$ cat config.mk
export PLATFORM = asap7
export DESIGN_NAME = safe_digit_sender
export DESIGN_NICKNAME = d
export VERILOG_FILES = /design/src/rtl/safe_digit_sender.sv
export SDC_FILE = /design/constraint.sdc
export NUM_CORES = 1
export LEC_CHECK = 0
export BUFFER_PORTS_ARGS = -buffer_cell BUFx2_ASAP7_75t_R
export CORE_UTILIZATION = 52
export CORNER = BC
export DETAILED_ROUTE_END_ITERATION = 10
export GPL_ROUTABILITY_DRIVEN = 0
export HOLD_SLACK_MARGIN = 12.0
export PLACE_DENSITY = 0.77
export SKIP_CTS_REPAIR_TIMING = 1
export SYNTH_ARGS = -nofsm -noshare
export SYNTH_HDL_FRONTEND = slang
export SYNTH_SLANG_ARGS = --single-unit
$ cat constraint.sdc
# times in ps, capacitances in fF
create_clock -name clk -period 220 [get_ports clk]
set_input_delay 0 -clock clk [delete_from_list [all_inputs] [get_ports clk]]
set_output_delay 0 -clock clk [all_outputs]
set_load 1 [all_outputs]
$ cat src/rtl/safe_digit_sender.sv
// safe_digit_sender: replays a latched multi-digit code as timed (digit, valid) strobes.
// A leading gap guarantees the receiver sees valid low before the first digit; each
// digit is then held valid for HOLD_CYCLES and followed by GAP_CYCLES of valid low.
module safe_digit_sender #(
  parameter int unsigned NUM_DIGITS  = 6,
  parameter int unsigned HOLD_CYCLES = 4,
  parameter int unsigned GAP_CYCLES  = 4,
  parameter int unsigned CNT_W       = 16
) (
  input  logic                    clk,
  input  logic                    reset,
  input  logic                    start,
  input  logic                    abort,
  input  logic [4*NUM_DIGITS-1:0] code,
  output logic [3:0]              digit_out,
  output logic                    valid,
  output logic                    busy,
  output logic                    done,
  output logic [2:0]              digit_idx
);

  localparam int unsigned CodeW = 4 * NUM_DIGITS;
  localparam logic [CNT_W-1:0] HoldLast = CNT_W'(HOLD_CYCLES - 1);
  localparam logic [CNT_W-1:0] GapLast  = CNT_W'(GAP_CYCLES - 1);
  localparam logic [2:0]       LastIdx  = 3'(NUM_DIGITS - 1);

  // Reject illegal parameterisations at elaboration.
  if (NUM_DIGITS < 1 || NUM_DIGITS > 8) begin : g_bad_num_digits
    $error("safe_digit_sender: NUM_DIGITS must be in 1..8");
  end
  if (HOLD_CYCLES < 1) begin : g_bad_hold
    $error("safe_digit_sender: HOLD_CYCLES must be >= 1");
  end
  if (GAP_CYCLES < 1) begin : g_bad_gap
    $error("safe_digit_sender: GAP_CYCLES must be >= 1");
  end
  if (CNT_W < 32 && (HOLD_CYCLES > (1 << CNT_W) || GAP_CYCLES > (1 << CNT_W)))
  begin : g_bad_cnt_w
    $error("safe_digit_sender: CNT_W too narrow for HOLD_CYCLES/GAP_CYCLES");
  end

  typedef enum logic [2:0] {StIdle, StLead, StHold, StGap, StDone} state_e;

  state_e             state_q, state_d;
  logic [CNT_W-1:0]   cnt_q, cnt_d;
  logic [2:0]         idx_q, idx_d;
  logic [CodeW-1:0]   shreg_q, shreg_d;
  logic [3:0]         digit_q, digit_d;
  logic               valid_q, busy_q, done_q;

  // Next-state logic: phase counter, digit index and the MS-first digit shifter.
  always_comb begin
    state_d = state_q;
    cnt_d   = cnt_q + CNT_W'(1);
    idx_d   = idx_q;
    shreg_d = shreg_q;
    digit_d = digit_q;

    unique case (state_q)
      StIdle: begin
        cnt_d   = '0;
        idx_d   = '0;
        digit_d = '0;
        if (start) begin
          shreg_d = code;
          state_d = StLead;
        end
      end
      StLead: begin
        if (cnt_q == GapLast) begin
          cnt_d   = '0;
          digit_d = shreg_q[CodeW-1 -: 4];
          shreg_d = shreg_q << 4;
          state_d = StHold;
        end
      end
      StHold: begin
        if (cnt_q == HoldLast) begin
          cnt_d   = '0;
          state_d = StGap;
        end
      end
      StGap: begin
        if (cnt_q == GapLast) begin
          cnt_d = '0;
          if (idx_q == LastIdx) begin
            state_d = StDone;
          end else begin
            idx_d   = idx_q + 3'd1;
            digit_d = shreg_q[CodeW-1 -: 4];
            shreg_d = shreg_q << 4;
            state_d = StHold;
          end
        end
      end
      StDone: begin
        cnt_d   = '0;
        idx_d   = '0;
        digit_d = '0;
        state_d = StIdle;
      end
      default: begin
        cnt_d   = '0;
        idx_d   = '0;
        digit_d = '0;
        state_d = StIdle;
      end
    endcase

    // Abort only matters while a sequence is actually running.
    if (abort && (state_q == StLead || state_q == StHold || state_q == StGap)) begin
      cnt_d   = '0;
      idx_d   = '0;
      digit_d = '0;
      state_d = StIdle;
    end
  end

  // State and registered outputs; strobes are decoded from the next state so they
  // line up with the state they describe.
  always_ff @(posedge clk) begin
    if (reset) begin
      state_q <= StIdle;
      cnt_q   <= '0;
      idx_q   <= '0;
      shreg_q <= '0;
      digit_q <= '0;
      valid_q <= 1'b0;
      busy_q  <= 1'b0;
      done_q  <= 1'b0;
    end else begin
      state_q <= state_d;
      cnt_q   <= cnt_d;
      idx_q   <= idx_d;
      shreg_q <= shreg_d;
      digit_q <= digit_d;
      valid_q <= (state_d == StHold);
      busy_q  <= (state_d == StLead) || (state_d == StHold) || (state_d == StGap);
      done_q  <= (state_d == StDone);
    end
  end

  assign digit_out = digit_q;
  assign digit_idx = idx_q;
  assign valid     = valid_q;
  assign busy      = busy_q;
  assign done      = done_q;

endmodule
-- Word-level counts from Yosys, hierarchy flattened
Index checks and enable logic that the tools add are counted.
Widths: inputs -> output; s select.
- $add $sub $neg: 2
- eq/ne operators: 13
- mux-type cells: 19
- bitwise operators: 3
- reductions and logical operators: 14
- operators with widths (operator ; count):
    $mux 24 ; 4
    $pmux 24 s3 ; 1
    $mux 3 ; 8
    $add 16x1->16 const B ; 1
    $eq 16x2->1 const B ; 1
    $eq 3x2->1 const B ; 4
    $mux 4 ; 3
    $pmux 3 s4 ; 1
    $pmux 4 s3 ; 1
    $ne 2x2->1 const B ; 4
    $eq 3x1->1 const B ; 2
    $eq 3x3->1 const B ; 2
    $pmux 3 s2 ; 1
    $reduce_and 5->1 ; 1
    $logic_or 1x1->1 ; 4
    $reduce_and 4->1 ; 1
    $reduce_or 2->1 ; 2
    $reduce_or 4->1 ; 1
    $add 3x1->3 const B ; 1
    $logic_not 3->1 ; 1
    $not 1->1 ; 3
    $reduce_and 3->1 ; 1
    $reduce_bool 3->1 ; 1
    $reduce_or 3->1 ; 1
    $logic_and 1x1->1 ; 1
- register bits after elaboration: 53
- input bits: 28
- output and inout port bits: 10

-- Longest topological paths before layout
- depth after elaboration: 8
- gate-level depth with buffers: 7
- mapped depth without buffers: 5

-- Least setup slack after synthesis
OpenSTA, ideal clock, no wires.
- path type: flip-flop to flip-flop
- start point: register cnt_q[0]
- end point: register cnt_q[15]
- setup time: 14.9 ps
- arrival: 204.5 ps
- data required time: 205.1 ps
- path slack: 0.6 ps
- stages on the path, launching flop included: 6
- path buffers: 0
- period minus slack after synthesis: 219.4 ps
- path through: DFFHQNx1 OR5x2 OR4x2 OR5x1 XOR2x2 AND2x4
- longest elaborated chain between the ends: 2
- RTL lines (item ; line ; RTL):
    from (decl) ; 45 ; logic [CNT_W-1:0] cnt_q, cnt_d;
    from (signal assigned) ; 133 ; cnt_q <= cnt_d;
    branches (longest 2 deep; another with $add 16x1->16) ; - ;
Parallel ways; which one is timed is not known.
A chain may end at the register's enable or synchronous reset.

-- Worst setup path after layout
- start point: register state_q[1]
- end point: register shreg_q[16]
- longest elaborated chain between the ends: 3
- RTL lines (item ; line ; RTL):
    from (decl) ; 44 ; state_e state_q, state_d;
    from (signal assigned) ; 123 ; state_q <= StIdle;
    from (signal assigned) ; 132 ; state_q <= state_d;
    $eq 3x1->1 (tied with other cells) ; 59 ; unique case (state_q)
    $ne 2x2->1 (no source line) or $reduce_bool 3->1 (tied branches) ; - ;
    $reduce_and 5->1 (no source line) ; - ;
    to (signal assigned) ; 135 ; shreg_q <= shreg_d;
    to (decl) ; 47 ; logic [CodeW-1:0] shreg_q, shreg_d;
Several ways; a longest one is shown, not always the timed one.

==> results.json <==
{
  "numPortBuffers": 37,
  "final.setup.worst_slack_ps": 7.67,
  "timing.max_cap.violations": 0,
  "tritoncts_clock_tree": "built",
  "power_per_cell_area_nw_per_um2": 15100,
  "routed_wl_microns": 766,
  "clock-sinks": 52,
  "hold_viol": 0,
  "n_antenna_cell": 0,
  "rsz0062_at_grt": "no",
  "grt_pass1_wl_microns": 1190,
  "remaining_drcs": 0,
  "clk_pin_slew_worst_paths_ps": 33,
  "critPathKind": "flip-flop to flip-flop",
  "dieHeight_microns": 10.7,
  "run_status": "complete, no violations",
  "grt_usage_pct": 7.97,
  "post_route_cells_drive_above_1_share_pct": 41.4,
  "cts_inserted_buffers": 5,
  "worst_path_largest_cell_delay_ps": 51,
  "worstMarginPinSlew_ps": 68.0,
  "r2r.worst_path.cells": 7,
  "max_clock_freq_mhz": 4710,
  "dieArea_sq_um": 114,
  "path_cells": "OR2x2 > OR5x1 > AND3x2 > BUFx3 > AND4x1 > AOI211x1 > BUFx2",
  "critPathSlowestCell": "DFFHQNx1_ASAP7_75t_R",
  "critPathTopFamily": "simple AND/OR/NAND/NOR gates",
  "min_period_over_period_pct": 96.5,
  "synth_seq_cells": 52,
  "pre_cts_ws_ps": 9.46,
  "routed-via-count": 3077,
  "wl_m2_microns": 276,
  "r2r_start": "state_q[1]",
  "synth_async_sr_flop_share_pct": 0,
  "areaGrowthSynthToFinish_pct": 27.4,
  "synth.yosys.seq_area_share_pct": 38.6,
  "start_kind": "flip-flop",
  "syn_inst": 289,
  "std_cell_rows": 31,
  "min-delay-path-class": "input port to flip-flop",
  "syn-num-nets": 317,
  "post_synth_instance_area_sq_um": 39.3,
  "cts-htree-levels": 2,
  "cp_data_required_time_ps": 255,
  "yosys_warnings": 1,
  "core_sq_um": 72.3,
  "post_drt_wl_per_cell_microns": 1.65,
  "antenna_violating_nets_post_route": 0,
  "clock-root-buffer": "BUFx2_ASAP7_75t_R",
  "worst_setup_path_end_kind": "flip-flop",
  "timing.critical_path.buf_inv": 2,
  "totalPowerFinal_w": 0.000758,
  "min_path_cells": 5,
  "synth.avg_cell_area_sq_um": 0.136,
  "design.portCount": 38,
  "source_to_sink_clock_delay_at_the_later_pin_of_the_worst_skew_pair_ps": 43,
  "final-instance-count-excl-fill": 463,
  "synth_top_flop_cell": "DFFHQNx1_ASAP7_75t_R",
  "first_global_vias": 2753,
  "placed_cells_incl_taps": 392,
  "routed-wl-m3_microns": 402,
  "initial_core_utilization_pct": 54.4,
  "cp_num_cells": 7,
  "final.setup.tns_ps": 0,
  "drt_iter0_drc": 96,
  "min_from": "abort",
  "finClkSkew_ps": 4.86,
  "cts-root-to-sink-buffers": 2,
  "slew_violations": 0,
  "fp.dieW_microns": 10.7,
  "power.leakage_nw": 31.2,
  "layout_min_cycle_time_ps": 212,
  "grt_max_degree": 27,
  "ys_types": 35,
  "post-dp-hpwl_microns": 511,
  "1st_pass_router_iterations": 4,
  "viasPerCell": 6.65,
  "irDropWorstVdd_mv": 5.19,
  "crit_arrival_ps": 247,
  "grt_remaining_overflow": 0,
  "remaining_max_slew_budget_at_the_tightest_pin_pct": 78.8,
  "critical_path.startpoint": "state_q[1]",
  "number_of_nets_in_the_layout": 428,
  "setup_viol": 0,
  "timing.critical_path.fanout_max": 24,
  "detailroute.wirelength.m4_microns": 55
}
## final timing paths
| path | endpoint | slack (ps) |
|---|---|---|
| worst max-delay path | shreg_q[16] | 8 |
| worst max register to register | shreg_q[16] | 8 |
| worst min register to register | shreg_q[23] | 42 |
| worst min-delay path | state_q[2] | 13 |
## Yosys cell counts (3+ instances only)
| library cell | n | area [sq um] |
|---|---|---|
| OR2x4_ASAP7_75t_R | 3 | 0.350 |
| BUFx2_ASAP7_75t_R | 16 | 1.17 |
| OR3x1_ASAP7_75t_R | 28 | 2.45 |
| XOR2x2_ASAP7_75t_R | 3 | 0.481 |
| NOR2x1_ASAP7_75t_R | 8 | 0.700 |
| AND2x2_ASAP7_75t_R | 12 | 1.05 |
| AOI211x1_ASAP7_75t_R | 21 | 3.67 |
| INVx1_ASAP7_75t_R | 14 | 0.612 |
| AO21x1_ASAP7_75t_R | 10 | 0.875 |
| AND5x1_ASAP7_75t_R | 7 | 0.816 |
| AND4x1_ASAP7_75t_R | 26 | 2.65 |
| DFFHQNx1_ASAP7_75t_R | 52 | 15.2 |
| NAND2x1_ASAP7_75t_R | 36 | 3.15 |
| OR4x1_ASAP7_75t_R | 3 | 0.306 |
| OR5x1_ASAP7_75t_R | 7 | 0.816 |
| AOI21x1_ASAP7_75t_R | 6 | 0.700 |
| AND3x1_ASAP7_75t_R | 15 | 1.31 |
## final cells by class
type	count	area [sq um]
Fill cell	379	22.2
Multi-Input combinational cell	203	21.9
Sequential cell	52	15.2
Timing Repair Buffer	123	9.54
Tap cell	62	1.81
Clock buffer	8	0.991
Inverter	15	0.671
## worst reg2reg max path: stages, from the launching register on
cell and delay (ps):
DFFHQNx1_ASAP7_75t_R 51, OR2x2_ASAP7_75t_R 24, OR5x1_ASAP7_75t_R 36, AND3x2_ASAP7_75t_R 19, BUFx3_ASAP7_75t_R 27, AND4x1_ASAP7_75t_R 21
AOI211x1_ASAP7_75t_R 10, BUFx2_ASAP7_75t_R 17
## placed cells by master, fill, tap and decap left out, drive strengths merged, types with 3 or more instances in the layout
cell type and instances:
AND5 7, BUF 131, NAND2 37, NOR2 8
OR4 5, AND3 17, AOI211 21, OR5 8
OR2 5, AND4 27, AOI21 6, OR3 29
XOR2 3, INV 15, DFFHQN 52, AO21 10
AND2 14
## kinds of logic (layout without fill, tap and decap cells)
kind of cell              after synthesis  in the layout  synth area share (%)
and+or+nand+nor                       158            158                  38.9
buffers and inverters                  34            146                  5.64
xor gates and xnor gates                3              3                  1.22
DFF                                    52             52                  38.6
AOI/OAI and AO/OA                      42             42                  15.7
## report_power, final
group	switching, W	total (W)	internal (W)	leakage [nW]
sequential	0.0000122	0.000391	0.000379	8.47
combinational	0.0000702	0.000142	0.0000722	21.9
clock	0.000116	0.000224	0.000108	0.805
total	0.000198	0.000758	0.000560	31.2
## per-stage QoR
step	cell area [sq um]	hold WS (ps)	utilization, %
global route	50.1	13.2	69.3
detailed placement	44.5	26.9	61.6
global placement	44.5	26.5	61.6
floorplan	39.3	14.6	-
finish	50.1	13.0	69.3
CTS	45.5	-20.9	62.9
## metal layers
| metal | global-route usage (%) | vias up | part of all wire (%) |
|---|---|---|---|
| M1 | - | 1277 | - |
| M7 | 0 | - | 0 |
| M3 | 16.5 | 139 | 52 |
| M5 | 2.21 | 0 | 4.2 |
| M2 | 17.7 | 1625 | 36 |
| M6 | 0 | 0 | 0 |
| M4 | 2.24 | 36 | 7.2 |
## state kept, by name, indices dropped and copies added (netlist names)
signal,cells
shreg_q,24
cnt_q,16
digit_out,4
digit_idx,3
state_q,3
busy,1
valid,1
Note: power is estimated with default switching activity, not from simulation.
